<file path="config.mk">
export PLATFORM = asap7
export DESIGN_NAME = v_issue_seq
export DESIGN_NICKNAME = d
export VERILOG_FILES = /design/src/rtl/v_pkg.sv /design/src/rtl/v_scoreboard.sv /design/src/rtl/v_issue_seq.sv
export SDC_FILE = /design/constraint.sdc
export NUM_CORES = 1
export LEC_CHECK = 0
export ABC_AREA = 1
export BUFFER_PORTS_ARGS = -buffer_cell BUFx4_ASAP7_75t_R
export CAP_MARGIN = 40
export CORE_ASPECT_RATIO = 1.5
export CORE_MARGIN = 0.5
export CORE_UTILIZATION = 61
export CORNER = BC
export DETAILED_ROUTE_END_ITERATION = 8
export PLACE_DENSITY_LB_ADDON = 0.12
export SYNTH_ARGS = -nofsm -noshare
export SYNTH_HDL_FRONTEND = slang
export SYNTH_SLANG_ARGS = --single-unit
</file>
<file path="constraint.sdc">
# times in ps, capacitances in fF
create_clock -name clk -period 480 [get_ports clk]
set_input_delay 48 -clock clk [delete_from_list [all_inputs] [get_ports clk]]
set_output_delay 48 -clock clk [all_outputs]
set_load 1 [all_outputs]
</file>
<file path="src/rtl/v_pkg.sv">
// Shared vector-unit definitions: FU selector, sequencer FSM states, scoreboard depth,
// the held-instruction record and the reserved vsew encoding.
package v_pkg;

    localparam int NUM_VREG = 32;

    localparam logic [1:0] VSEW_INVALID = 2'b11;

    typedef enum logic [2:0] {
        VFU_ALU  = 3'd0,
        VFU_MUL  = 3'd1,
        VFU_RED  = 3'd2,
        VFU_SLDU = 3'd3,
        VFU_LSU  = 3'd4
    } vfu_sel_e;

    typedef enum logic [1:0] {
        S_IDLE  = 2'd0,
        S_CHECK = 2'd1,
        S_ISSUE = 2'd2
    } seq_state_e;

    typedef struct packed {
        logic [2:0] fu;
        logic [3:0] op;
        logic [4:0] vd;
        logic [4:0] vs1;
        logic [4:0] vs2;
        logic       rd_vs1;
        logic       rd_vs2;
        logic       wr_vd;
        logic [1:0] vsew;
    } seq_instr_t;

endpackage

</file>
<file path="src/rtl/v_scoreboard.sv">
// Per-vreg pending-write bits with a single set port, a multi-bit clear mask and a
// combinational RAW/WAW hazard query. A set and a clear on the same register resolve to set.
module v_scoreboard #(
    parameter int NUM_VREG = 32
) (
    input  logic                clk,
    input  logic                nrst,
    input  logic                set_en,
    input  logic [4:0]          set_idx,
    input  logic [NUM_VREG-1:0] clr_mask,
    input  logic [4:0]          q_vd,
    input  logic [4:0]          q_vs1,
    input  logic [4:0]          q_vs2,
    input  logic                q_rd_vs1,
    input  logic                q_rd_vs2,
    input  logic                q_wr_vd,
    output logic                hazard
);

    logic [NUM_VREG-1:0] pend;
    logic [NUM_VREG-1:0] set_mask;

    assign set_mask = set_en ? (NUM_VREG'(1) << set_idx) : '0;

    always_ff @(posedge clk or negedge nrst) begin
        if (!nrst) begin
            pend <= '0;
        end else begin
            pend <= (pend & ~clr_mask) | set_mask;
        end
    end

    assign hazard = (q_rd_vs1 & pend[q_vs1]) |
                    (q_rd_vs2 & pend[q_vs2]) |
                    (q_wr_vd  & pend[q_vd]);

endmodule

</file>
<file path="src/rtl/v_issue_seq.sv">
// Vector issue sequencer: holds one decoded instruction until its FU is free and no vreg
// hazard remains, then issues it. Define V_ISSUE_SEQ_PERF_EN to add the perf counters.
module v_issue_seq #(
    parameter int NUM_VREG = v_pkg::NUM_VREG,
    parameter int NUM_FU   = int'(v_pkg::VFU_LSU) + 1,
    parameter int VL_W     = 8
) (
    input  logic              clk,
    input  logic              nrst,
    input  logic              in_valid,
    output logic              in_ready,
    input  logic [2:0]        in_fu,
    input  logic [3:0]        in_op,
    input  logic [4:0]        in_vd,
    input  logic [4:0]        in_vs1,
    input  logic [4:0]        in_vs2,
    input  logic              in_rd_vs1,
    input  logic              in_rd_vs2,
    input  logic              in_wr_vd,
    input  logic [VL_W-1:0]   in_vl,
    input  logic [1:0]        in_vsew,
    output logic [NUM_FU-1:0] fu_issue,
    output logic [3:0]        fu_op,
    output logic [4:0]        fu_vd,
    output logic [4:0]        fu_vs1,
    output logic [4:0]        fu_vs2,
    output logic [VL_W-1:0]   fu_vl,
    output logic [1:0]        fu_vsew,
    input  logic [NUM_FU-1:0] fu_done,
    output logic              illegal,
    output logic              idle
`ifdef V_ISSUE_SEQ_PERF_EN
    ,
    output logic [31:0]       perf_issued,
    output logic [31:0]       perf_stall,
    output logic [31:0]       perf_illegal
`endif
);

    import v_pkg::*;

    seq_state_e          state;
    seq_instr_t          held;
    logic [VL_W-1:0]     held_vl;
    logic [NUM_FU-1:0]   busy;
    logic [NUM_FU-1:0]   fu_wr_q;
    logic [4:0]          fu_vd_q [NUM_FU];
    logic [NUM_FU-1:0]   done_eff;
    logic [NUM_FU-1:0]   issue_mask;
    logic [NUM_VREG-1:0] clr_mask;
    logic                bad_instr;
    logic                reg_hazard;
    logic                hazard;
    logic                do_issue;
    logic                do_illegal;
    logic                do_stall;

    // Out-of-range FU indices are rejected before busy is ever looked up for them
    assign bad_instr  = (held.vsew == VSEW_INVALID) || (int'(held.fu) >= NUM_FU);
    assign hazard     = (!bad_instr && busy[held.fu]) || reg_hazard;
    assign do_illegal = (state == S_CHECK) && bad_instr;
    assign do_stall   = (state == S_CHECK) && !bad_instr && (held_vl != '0) && hazard;
    assign do_issue   = (state == S_ISSUE);
    assign issue_mask = do_issue ? (NUM_FU'(1) << held.fu) : '0;
    assign done_eff   = fu_done & busy;

    always_comb begin
        clr_mask = '0;
        for (int i = 0; i < NUM_FU; i++) begin
            if (done_eff[i] && fu_wr_q[i]) begin
                clr_mask[fu_vd_q[i]] = 1'b1;
            end
        end
    end

    v_scoreboard #(
        .NUM_VREG (NUM_VREG)
    ) u_scoreboard (
        .clk      (clk),
        .nrst     (nrst),
        .set_en   (do_issue && held.wr_vd),
        .set_idx  (held.vd),
        .clr_mask (clr_mask),
        .q_vd     (held.vd),
        .q_vs1    (held.vs1),
        .q_vs2    (held.vs2),
        .q_rd_vs1 (held.rd_vs1),
        .q_rd_vs2 (held.rd_vs2),
        .q_wr_vd  (held.wr_vd),
        .hazard   (reg_hazard)
    );

    always_ff @(posedge clk or negedge nrst) begin
        if (!nrst) begin
            state   <= S_IDLE;
            held    <= '0;
            held_vl <= '0;
        end else begin
            case (state)
                S_IDLE: begin
                    if (in_valid) begin
                        held <= '{fu: in_fu, op: in_op, vd: in_vd, vs1: in_vs1, vs2: in_vs2,
                                  rd_vs1: in_rd_vs1, rd_vs2: in_rd_vs2, wr_vd: in_wr_vd,
                                  vsew: in_vsew};
                        held_vl <= in_vl;
                        state   <= S_CHECK;
                    end
                end
                S_CHECK: begin
                    if (bad_instr || (held_vl == '0)) begin
                        state <= S_IDLE;
                    end else if (!hazard) begin
                        state <= S_ISSUE;
                    end
                end
                S_ISSUE: state <= S_IDLE;
                default: state <= S_IDLE;
            endcase
        end
    end

    // Completions for idle FUs are dropped so stale pulses after a reset cannot clear anything
    always_ff @(posedge clk or negedge nrst) begin
        if (!nrst) begin
            busy    <= '0;
            fu_wr_q <= '0;
            for (int i = 0; i < NUM_FU; i++) begin
                fu_vd_q[i] <= '0;
            end
        end else begin
            busy <= (busy & ~done_eff) | issue_mask;
            if (do_issue) begin
                fu_vd_q[held.fu] <= held.vd;
                fu_wr_q[held.fu] <= held.wr_vd;
            end
        end
    end

    assign in_ready = (state == S_IDLE);
    assign idle     = (state == S_IDLE) && (busy == '0);
    assign illegal  = do_illegal;
    assign fu_issue = issue_mask;
    assign fu_op    = do_issue ? held.op   : '0;
    assign fu_vd    = do_issue ? held.vd   : '0;
    assign fu_vs1   = do_issue ? held.vs1  : '0;
    assign fu_vs2   = do_issue ? held.vs2  : '0;
    assign fu_vl    = do_issue ? held_vl   : '0;
    assign fu_vsew  = do_issue ? held.vsew : '0;

`ifdef V_ISSUE_SEQ_PERF_EN
    always_ff @(posedge clk or negedge nrst) begin
        if (!nrst) begin
            perf_issued  <= '0;
            perf_stall   <= '0;
            perf_illegal <= '0;
        end else begin
            perf_issued  <= perf_issued  + 32'(do_issue);
            perf_stall   <= perf_stall   + 32'(do_stall);
            perf_illegal <= perf_illegal + 32'(do_illegal);
        end
    end
`else
    logic unused_stall;
    assign unused_stall = do_stall;
`endif

endmodule
</file>
# After elaboration in Yosys (flattened, before gate mapping)
# Cells that the tools add are included.
[totals] regBits=104 inputBits=43 out_inout_bits=37 wordCells=127
[op_classes] order_cmp=18 n_eq_ne=5 shift=2 muxes=41 bitwise_logic=17 n_reduce_logical=25
[op_table] op="32-bit 2-to-1 mux" count=6
[op_table] op="32-bit OR" count=5
[op_table] op="5-bit by 6-bit less-than comparator with 1-bit output (second input constant)" count=8
[op_table] op="32-bit bitwise AND" count=1
[op_table] op="32-bit NOT" count=1
[op_table] op="1-bit by 5-bit << shifter with 32-bit output (first input constant)" count=1
[op_table] op="25-bit bitwise mux" count=1
[op_table] op="1-bit demux with 5-bit select" count=5
[op_table] op="5-bit by 1-bit greater-or-equal comparator with 1-bit output (second input constant)" count=5
[op_table] op="5-bit 2-to-1 mux" count=5
[op_table] op="1-bit logical AND" count=16
[op_table] op="1-bit binary-select mux with 5-bit select" count=3
[op_table] op="5-bit demux with 3-bit select" count=1
[op_table] op="5-bit bitwise AND" count=2
[op_table] op="1-bit 2-to-1 mux" count=10
[op_table] op="8-bit zero test" count=1
[op_table] op="2-bit 2-to-1 mux" count=4
[op_table] op="8-bit 2-to-1 mux" count=1
[op_table] op="5-bit bitwise mux" count=1
[op_table] op="5-bit zero test" count=1
[op_table] op="5-bit NOT" count=1
[op_table] op="5-bit OR" count=1
[op_table] op="1-bit by 3-bit << shifter with 5-bit output (first input constant)" count=1
[op_table] op="2-bit equality test (second input constant)" count=2
[op_table] op="other kinds (19)" count=25

# Depth between registers and ports, before layout
# Gate-level depths: netlist of run 1.
[logic_depth] word_depth=16 depth_mapped=13 depth_no_buf=12

# Hierarchy
# A second synthesis of run 1 with hierarchy kept.
[unflattened] hier_cells=1094 hier_area_um2=133.217
[by_module_without_submodules] module="v_issue_seq" instances=1 cells_per_inst=726 area_each_um2=89.405 seq_area_each_um2=27.294
[by_module_without_submodules] module="v_scoreboard" instances=1 cells_per_inst=368 area_each_um2=43.813 seq_area_each_um2=12.131

# Worst setup path after synthesis of run 1
# Ideal clock, no wire load.
[synth_path] path_kind="reg-to-reg" start="reg held[15] (netlist name)" end="reg state[0]" setup_ps=15.1 t_arrival_ps=176.9 t_required_ps=464.9 path_slack_ps=288.0 path_stages_with_launch=12 n_path_buf=2 synth_period_minus_slack_ps=192.0 path_cell_list="DFFASRHQNx1 -> BUFx12f -> NOR2x2 -> BUFx6f -> AOI22x1 -> NAND3x1 -> INVx1 -> OAI21x1 -> NOR2x1 -> OAI21x1 -> OAI21x1 -> NAND2x2"
[synth_between] elab_chain_len=7
[synth_lines] element="start, declared" line="v_issue_seq.sv:43" rtl="seq_instr_t held;"
[synth_lines] element="start signal, assigned" line="v_issue_seq.sv:102" rtl="held <= '{fu: in_fu, op: in_op, vd: in_vd, vs1: in_vs1, vs2: in_vs2,"
[synth_lines] element="1-bit binary-select mux with 5-bit select" line="v_scoreboard.sv:35" rtl="(q_wr_vd & pend[q_vd]);"
[synth_lines] element="1-bit 2-to-1 mux (not written as such)" line="v_scoreboard.sv:35"
[synth_lines] element="1-bit bitwise AND" line="v_scoreboard.sv:35"
[synth_lines] element="1-bit OR" line="v_scoreboard.sv:34" rtl="(q_rd_vs2 & pend[q_vs2]) |"
[synth_lines] element="1-bit logical OR" line="v_issue_seq.sv:60" rtl="assign hazard = (!bad_instr && busy[held.fu]) || reg_hazard;"
[synth_lines] element="3-bit by 2-bit inequality test with 1-bit output (no line)"
[synth_lines] element="2-bit AND reduction (no line)"
[synth_lines] element="end signal, assigned" line="v_issue_seq.sv:95" rtl="state <= S_IDLE;"
[synth_lines] element="end signal, assigned" line="v_issue_seq.sv:106" rtl="state <= S_CHECK;"
[synth_lines] element="end signal, assigned" line="v_issue_seq.sv:111" rtl="state <= S_IDLE;"
[synth_lines] element="end, declared" line="v_issue_seq.sv:42" rtl="seq_state_e state;"
# Every way passes these cells. The select of a mux whose other input is x is not followed.
# A chain may end at the register's enable or synchronous reset.

# Worst setup path in the final report of run 1
[layout_path] start="reg held[17] (netlist name)" end="out fu_vd[2]"
[layout_between] elab_chain_len=1
[layout_lines] element="5-bit 2-to-1 mux" line="v_issue_seq.sv:144" rtl="assign fu_vd = do_issue ? held.vd : '0;"
[layout_lines] element="end, declared" line="v_issue_seq.sv:24" rtl="output logic [4:0] fu_vd,"
# Every way passes these cells.

==> metrics.txt, run 1 <==
post-synth top area cell=DFFASRHQNx1; Distinct cells, synth=34; total track usage=16.5%; CTS root buf=BUFx4; worst-path cell chain=INVx1 -> AND3x1 -> BUFx4; crit path buf inv count=2; via/cell ratio=7.90; TritonCTS buffer count=9; worst path required time=432 ps; Final Cycle Share=67.8%; adder-cell share of the synthesized area=0%; die height=18.6 um; global route total overflow=0; critical path startpoint category=flop; M3 Routed Length=1.78 mm; clock slew at reported path FFs=24 ps; WL M2=934 um; DP Wirelength=2.44 mm; share of cells above drive strength 1=13.5%; Avg WL per Cell=2.46 um; YS warnings=1; Fin. Hold Viols=0; n_diodes=0; Final GP Congestion=0.584; Avg Inst Size Synth=0.124 sq um; Remaining DRCs=0; ANT nets after route=0; Max VDD drop=4350 uV; Post-Route WL=3.15 mm; Crit Path Class=reg2out; Area contributors post-synth=DFFASRHQNx1 31%, AND3x1 11%, AOI21x1 8.7%; Setup Total Neg Slack=0 ps; compound-gate portion of the synthesized area=32.9%; Synth-to-Final Area Change=9.07%; Max Root-Sink Buffers=2; largest family of logic cells by synthesized area=compound AO/OA/AOI/OAI gates; first-pass GRT wire length=4.84 mm; Clk Latency, worst-skew pair=53 ps; Slowest Stage Delay on Critical Path=88 ps; Worst path top cell family by delay=buffers and inverters; Clock Skews=5.33 ps; Seq cells post-synth=104; unrepaired setup endpoints after global routing=no; Setup violations, final=0; sequential area share after synthesis=31.2%; CP arrival=277 ps; clk sink count=104; H-tree Lvls=3; initial DRC count=171; placed instance area=136 sq um; slew at the pin closest to its max-slew limit=166 ps; Max Clk Rate=3070 MHz; top-area cell type share of the netlist area=31.2%; die width=12.7 um; Pleak=74.0 nW; max-cap viol count=0; Fillers=1220; minimum clock period=325 ps; maximum number of pins on one net before global-route repair=56; Die Area=237 sq um; Post-CTS Setup Inserts=0; drt pass-1 iters=4; vias post-DR=10100; vias in the first global route=9155; Pins Over Slew Limit=0; CTS tree=built; simple-gate share of the synthesized area=24.0%; PD cells=15800 nW/um^2; status=finished, final reports clean; wire length on M4=300 um; CP Capture Type=output pin; Post-CTS Resized=0; max_slew headroom=48.0%; Post-Layout Inst Area=138 sq um; synthesized cell area=126 sq um; worst-path maximum fanout=22; Cells after Synth=1019; IO Port Bufs=79; xor/xnor share of the synthesized area=0%; core area=205 sq um; Top-Level Pins=80; slowest stage cell, crit path=INVx1; HP Class=in2async; final-stage net count=1187; Site Rows=65; CTS Hold Bufs=0; initial cell density of the core=61.6%
## cell usage after synthesis, drive strengths merged
| cell | count |
|---|---|
| OA21 | 4 |
| DFFASRHQN | 104 |
| TIEHI | 1 |
| NAND3 | 2 |
| OAI22 | 4 |
| AOI221 | 2 |
| NOR2 | 99 |
| BUF | 77 |
| AO21 | 84 |
| AND2 | 12 |
| AND5 | 1 |
| OAI21 | 69 |
| OR4 | 1 |
| AND4 | 2 |
| AND3 | 152 |
| AOI21 | 94 |
| NAND2 | 51 |
| AOI22 | 60 |
| NOR3 | 6 |
| AO22 | 3 |
| AO32 | 32 |
| AOI211 | 5 |
| INV | 154 |
## report_power, final
group          internal (mW)  switching [mW]
registers              0.446           0.215
logic                  0.506           0.839
clock network         0.0581           0.116
## layout by cell type, fill, tap and decap left out, drive strengths merged
| cell | Yosys | layout |
|---|---|---|
| INV | 154 | 159 |
| AND3 | 152 | 152 |
| DFFASRHQN | 104 | 104 |
| TIEHI | 1 | 104 |
| BUF | 77 | 99 |
| NOR2 | 99 | 99 |
| AOI21 | 94 | 94 |
| AO21 | 84 | 84 |
| OAI21 | 69 | 69 |
| AOI22 | 60 | 60 |
| NAND2 | 51 | 51 |
| AO32 | 32 | 32 |
| AND2 | 12 | 12 |
| NOR3 | 6 | 6 |
| AOI211 | 5 | 5 |
| OAI22 | 4 | 4 |
| OA21 | 4 | 4 |
| AO22 | 3 | 3 |
| AOI221 | 2 | 2 |
| AND4 | 2 | 2 |
| NAND3 | 2 | 2 |
| OR4 | 1 | 1 |
| AND5 | 1 | 1 |
## per-stage QoR
stage | std cells | hold slack (ps) | total power, mW | utilization (%) | setup slack [ps]
floorplan | 1122 | 31.1 | 1.87 | - | 288
global placement | 1261 | 47.7 | 1.98 | 66.2 | 191
detailed placement | 1262 | 48.4 | 2.00 | 66.3 | 199
CTS | 1278 | 10.6 | 2.16 | 67.1 | 155
global route | 1279 | 7.26 | 2.25 | 67.2 | 146
finish | 1279 | 6.23 | 2.18 | 67.2 | 155
## layout make-up
class                           count  area (sq um)  area share, %
Tap cell                          130          3.79           2.75
Timing Repair Buffer               88          9.23           6.71
Tie cell                          104          4.55           3.31
Sequential cell                   104          39.4           28.6
Clock inverter                      5         0.467          0.339
Inverter                          154          7.32           5.32
Clock buffer                       11          1.06          0.773
Multi-Input combinational cell    683          71.8           52.2
## logic make-up (layout without fill, tap and decap cells)
family,count (synthesis),in the layout
AOI/OAI and AO/OA,357,357
buffers and inverters,231,258
DFF,104,104
other,1,104
and+or+nand+nor,326,326
## path summary, 6_finish.rpt
path | start | end | slack (ps) | cells past startpoint
max in group asynchronous | nrst | held_vl[5] | 379 | 3
min in group clk | fu_done[4] | busy[4] | 15 | 3
worst max-delay path | held[17] | fu_vd[2] | 155 | 3
worst min register to register | held[22] | held[22] | 49 | 2
worst max register to register | held[17] | state[0] | 192 | 8
worst min-delay path | nrst | u_scoreboard.pend[10] | 6 | 1
## per-layer routing
layer  share of wire, %  up-vias  track usage [%]
M1                    -     3640                -
M2                   30     5522             33.5
M3                   57      798             38.4
M4                  9.5      145             2.44
M5                  4.3        0             5.12
M6                    0        0                0
M7                    0        -                0
## state kept, by name, summed over array words and instances, names as in the netlist
register,count
busy,5
fu_wr_q,5
held,27
state,2
held_vl,8
u_scoreboard.pend,32
fu_vd_q,25
Power figures use the tool's default switching activity.
==> run 2, diff against run 1 <==
--- a/config.mk
+++ b/config.mk
@@ -10,7 +10,7 @@
 export CAP_MARGIN = 40
 export CORE_ASPECT_RATIO = 1.5
 export CORE_MARGIN = 0.5
-export CORE_UTILIZATION = 61
+export CORE_UTILIZATION = 55
 export CORNER = BC
 export DETAILED_ROUTE_END_ITERATION = 8
 export PLACE_DENSITY_LB_ADDON = 0.12
==> constraint.sdc (replaced) <==
# times in ps, capacitances in fF
create_clock -name clk -period 291 [get_ports clk]
set_input_delay 29.1 -clock clk [delete_from_list [all_inputs] [get_ports clk]]
set_output_delay 29.1 -clock clk [all_outputs]
set_load 1 [all_outputs]
==> metrics.txt, run 2 (synthesized netlist as in run 1, its figures left out) <==
crit path buf inv count=1 (-1); final-stage net count=1226 (+3.3%); core area=226 sq um (+10%); worst-path cell chain=NOR2x1 -> AND3x1 -> BUFx4; Remaining DRCs=0 (unchanged); die height=19.6 um (+5.0%); Clk Latency, worst-skew pair=52 ps (about the same); Synth-to-Final Area Change=11.9%; clk sink count=104 (unchanged); clock slew at reported path FFs=24 ps (about the same); H-tree Lvls=3 (unchanged); die width=13.4 um (+4.9%); TritonCTS buffer count=9 (unchanged); most frequent cells in the layout=152 x AND3x1, 138 x INVx1, 104 x DFFASRHQNx1, 104 x TIEHIx1, 94 x AOI21x1; Pins Over Slew Limit=0 (unchanged); global route total overflow=0 (unchanged); initial cell density of the core=55.8% (-5.8 points); HP Class=in2reg; slew at the pin closest to its max-slew limit=235 ps (+69.0 ps); Top-Level Pins=80 (unchanged); Pleak=76.1 nW (+2.7%); most common cell after layout, fill and taps aside=AND3x1; Max VDD drop=7120 uV (+64%); status=finished, final reports clean; n_diodes=0 (unchanged); largest registers=u_scoreboard.pend: 32 flops, held: 27 flops, fu_vd_q: 25 flops; share of cells above drive strength 1=16.3% (+2.8 points); CTS tree=built; vias post-DR=10100 (-0.40%); Site Rows=68 (+4.6%); Crit Path Class=reg2out; max reg flops=32 (unchanged); WHS=3.12 ps (-3.10 ps); final cell count without fillers=1324 (+3.5%); critical path startpoint category=flop; CTS root buf=BUFx4; drt pass-1 iters=4 (unchanged); Post-CTS Resized=0 (unchanged); total track usage=14.8% (-1.6 points); WL M2=995 um (+6.5%); first-pass GRT wire length=4.82 mm (-0.29%); Max Root-Sink Buffers=2 (unchanged); IO Port Bufs=79 (unchanged); Avg WL per Cell=2.41 um (-2.3%); worst-path maximum fanout=14 (-36%); worst path required time=262 ps (-170 ps); Top reg by flops=u_scoreboard.pend; Fillers=1326 (+8.7%); DP Wirelength=2.52 mm (+3.0%); Max Clk Rate=3620 MHz; Setup Total Neg Slack=0 ps (unchanged); Post-Route WL=3.19 mm (+1.2%); maximum number of pins on one net before global-route repair=105 (+88%); CP Capture Type=output pin; CP arrival=247 ps (-30 ps); max_slew headroom=26.5% (-22 points); Final Cycle Share=94.8%; minimum clock period=276 ps; Fin. Hold Viols=0 (unchanged); Clock Skews=4.33 ps (-0.997 ps); PD cells=25800 nW/um^2 (+63%); Setup violations, final=0 (unchanged); Post-Place Cells=1282 (+1.6%); Worst path top cell family by delay=simple AND/OR/NAND/NOR gates; wire length on M4=244 um (-19%); unrepaired setup endpoints after global routing=no; initial DRC count=206 (+20%); slowest stage cell, crit path=DFFASRHQNx1; Util after Layout=62.5% (-4.8 points); M3 Routed Length=1.81 mm (+1.3%); ANT nets after route=0 (unchanged); Die Area=261 sq um (+10%); vias in the first global route=9025 (-1.4%); Slowest Stage Delay on Critical Path=63 ps (-25 ps); via/cell ratio=7.60 (-3.8%); Final GP Congestion=0.597 (+2.2%); max-cap viol count=0 (unchanged)
==> run 2: cell types whose count changed in the layout (fill, tap and decap cells not counted), sizes merged <==
cell	before	now
BUF	99	139
CKINVDC	0	2
INV	159	156
==> run 2: worst paths after layout <==
path	start	to	slack, ps	depth (start not counted)
setup / recovery	state[1]	fu_issue[1]	15	3
hold / removal	in_vs2[1]	held[6]	3	3
setup reg to reg	held[16]	state[0]	54	9
hold reg to reg	held[22]	held[22]	49	2
max in group asynchronous	nrst	u_scoreboard.pend[31]	213	2
min in group asynchronous	nrst	held[25]	8	2
==> run 2: power breakdown <==
part           switching [mW]  total [mW]  internal [mW]  leakage, nW
sequential              0.248       0.985          0.737         12.0
combinational            1.50        2.34          0.835         62.6
clock                   0.191       0.320          0.129         1.43
total                    1.94        3.64           1.70         76.1
==> run 2: repair_timing <==
action,4_1_cts,5_1_grt
endpoints found under the setup margin,0,0
hold buffers,6,20
setup buffers,0,0
hold endpoints to repair,6,21
==> run 2: stage by stage <==
| step | area (sq um) | total power, mW | setup slack [ps] |
|---|---|---|---|
| after global routing | 141 | 3.76 | 7.77 |
| after detailed placement | 137 | 3.31 | 56.5 |
| after floorplan | 131 | 3.08 | 99.0 |
| after CTS | 140 | 3.62 | 15.6 |
| after global placement | 137 | 3.29 | 59.5 |
| final | 141 | 3.64 | 15.0 |
==> run 2: final cells by class <==
class	count	area [sq um]	area share [%]
tie	104	4.55	3.22
clock inverter	4	0.831	0.588
sequential	104	39.4	27.9
timing repair buffer	127	11.9	8.46
multi-input combinational	683	71.8	50.8
inverter	154	7.32	5.18
tap	136	3.97	2.81
clock buffer	12	1.40	0.991
==> run 2: per-layer routing <==
layer | global-route usage (%) | share of wire (%)
M2 | 30.1 | 31
M3 | 34.1 | 57
M4 | 1.96 | 7.7
M5 | 5.35 | 4.5
M6 | 0 | 0
M7 | 0 | 0
==> run 2: worst register-to-register path: cells and delay by family, from the launching register on <==
kind / cells / stage delay, ps
buf+inv: 1 / 11
flops: 1 / 82
simple gates: 4 / 79
compound gates: 4 / 54
==> run 3, diff against run 2 <==
--- a/config.mk
+++ b/config.mk
@@ -13,7 +13,7 @@
 export CORE_UTILIZATION = 55
 export CORNER = BC
 export DETAILED_ROUTE_END_ITERATION = 8
-export PLACE_DENSITY_LB_ADDON = 0.12
+export PLACE_DENSITY = 0.75
 export SYNTH_ARGS = -nofsm -noshare
 export SYNTH_HDL_FRONTEND = slang
 export SYNTH_SLANG_ARGS = --single-unit
==> metrics.txt, run 3 (synthesized netlist as in run 1, its figures left out) <==
status=finished, final reports clean; WHS=1.53 ps (-1.59 ps); Die Area=261 sq um (unchanged); most common cell after layout, fill and taps aside=AND3x1; total track usage=15.2% (+0.33 points); vias in the first global route=9340 (+3.5%); worst-path maximum fanout=37 (+23); share of cells above drive strength 1=17.0% (+0.63 points); DP Wirelength=2.50 mm (-0.58%); CP startpoint=state[0]; max-cap viol count=0 (unchanged); R2R Path Start=held[10]; Top reg by flops=u_scoreboard.pend; IO Port Bufs=79 (unchanged); slew at the pin closest to its max-slew limit=221 ps (-13.9 ps); Post-Route WL=3.22 mm (+1.1%); drt pass-1 iters=4 (unchanged); Crit Path Class=reg2out; Synth-to-Final Area Change=12.1%; CP arrival=251 ps (+4 ps); initial DRC count=208 (+0.97%); Pwr Total=3.62 mW (-0.49%); maximum number of pins on one net before global-route repair=105 (unchanged); largest registers=u_scoreboard.pend: 32 flops, held: 27 flops, fu_vd_q: 25 flops; Setup Total Neg Slack=0 ps (unchanged); Post-CTS Setup Inserts=0 (unchanged); unrepaired setup endpoints after global routing=no; HP Class=in2reg; Worst path top cell family by delay=buffers and inverters; Remaining DRCs=0 (unchanged); final cell count without fillers=1333 (+0.68%); clk sink count=104 (unchanged); Max VDD drop=7290 uV (+2.3%); Final Cycle Share=96.3% (+1.5 points); n_diodes=0 (unchanged); H-tree Lvls=3 (unchanged); Pleak=76.3 nW (+0.34%); Multi-input gate area=71.8 sq um (unchanged); Slowest Stage Delay on Critical Path=47 ps (-15 ps); most frequent cells in the layout=152 x AND3x1, 138 x INVx1, 104 x DFFASRHQNx1, 104 x TIEHIx1, 94 x AOI21x1; Max Clk Rate=3570 MHz (-1.6%); Post-Place Cells=1282 (unchanged); Max Root-Sink Buffers=2 (unchanged); Clock Skews=5.55 ps (+1.22 ps); CTS root buf=BUFx4; Top-Level Pins=80 (unchanged); max_slew headroom=30.8% (+4.4 points); Pins Over Slew Limit=0 (unchanged); minimum clock period=280 ps (+4.37 ps); initial cell density of the core=55.8% (unchanged); clock slew at reported path FFs=24 ps (about the same); Clk Latency, worst-skew pair=53 ps (about the same); TritonCTS buffer count=9 (unchanged); CTS tree=built; vias post-DR=10200 (+1.5%); critical path startpoint category=flop; CP Capture Type=output pin; CTS Hold Bufs=5 (-1); worst-path cell chain=BUFx3 -> AND2x2 -> BUFx3 -> AND4x1 -> BUFx4; via/cell ratio=7.66 (+0.78%); Site Rows=68 (unchanged); Avg WL per Cell=2.42 um (+0.38%); PD cells=25600 nW/um^2 (-0.68%); hold path startpoint=in_rd_vs2; crit path buf inv count=3 (+2); worst path required time=262 ps (about the same); max reg flops=32 (unchanged); Post-CTS Resized=0 (unchanged); core area=226 sq um (unchanged); Fillers=1282 (-3.3%); first-pass GRT wire length=4.91 mm (+1.9%); Fin. Hold Viols=0 (unchanged); die height=19.6 um (unchanged); global route total overflow=0 (unchanged); FF+latch area=39.4 sq um (unchanged); slowest stage cell, crit path=DFFASRHQNx1; most frequent CP cell=BUFx3; ANT nets after route=0 (unchanged); Final GP Congestion=0.596 (-0.20%); die width=13.4 um (unchanged); Setup violations, final=0 (unchanged); final-stage net count=1236 (+0.82%)
==> run 3: changes by cell type in the layout (fill, tap and decap cells not counted) <==
cell          change
BUFx2            +10
INVx4             +2
BUFx12            -1
BUFx3             -1
BUFx6f            +1
BUFx8             -1
CKINVDCx5p33      -1
INVx3             -1
INVx5             +1
==> run 3: worst paths after layout <==
path	depth (start not counted)	endpoint	slack [ps]
max reg2reg	11	state[1]	50
max in group asynchronous	2	u_scoreboard.pend[7]	217
min	3	held[3]	2
min reg2reg	2	held[21]	49
min in group asynchronous	2	held[25]	10
max	5	idle	11
==> run 3: per-layer routing <==
layer / GRT usage [%] / up-vias / wire [um]
M7: 0 / - / 0
M6: 0 / 0 / 1
M5: 6.07 / 4 / 177
M1: - / 3737 / -
M4: 2.23 / 160 / 266
M3: 35.2 / 716 / 1830
M2: 29.6 / 5595 / 945
==> run 3: tightest hold or removal path, cell delays in order <==
cell	delay, ps
BUFx4	16
AND3x1	12
AO21x1	12
==> run 3: final cells by class <==
class                   instances  area share, %
multi-input cells             683           50.7
tie cells                     104           3.22
repair buffers                137           9.00
flip-flops and latches        104           27.9
clock buffers                  10          0.701
clock inverters                 5          0.505
well taps                     136           2.80
inverters                     154           5.17
==> run 3: stage by stage <==
step / util [%] / area (sq um) / setup WS (ps)
floorplan: - / 131 / 99.0
global placement: 60.7 / 137 / 58.1
detailed placement: 60.7 / 137 / 55.3
CTS: 61.6 / 139 / 13.2
global route: 62.6 / 141 / 0.329
finish: 62.6 / 141 / 10.7
==> run 3: where the power goes <==
group          internal (mW)  switching (mW)  total, mW
combinational          0.838            1.50       2.34
sequential             0.737           0.261      0.998
clock                 0.0927           0.196      0.289
total                   1.67            1.96       3.62
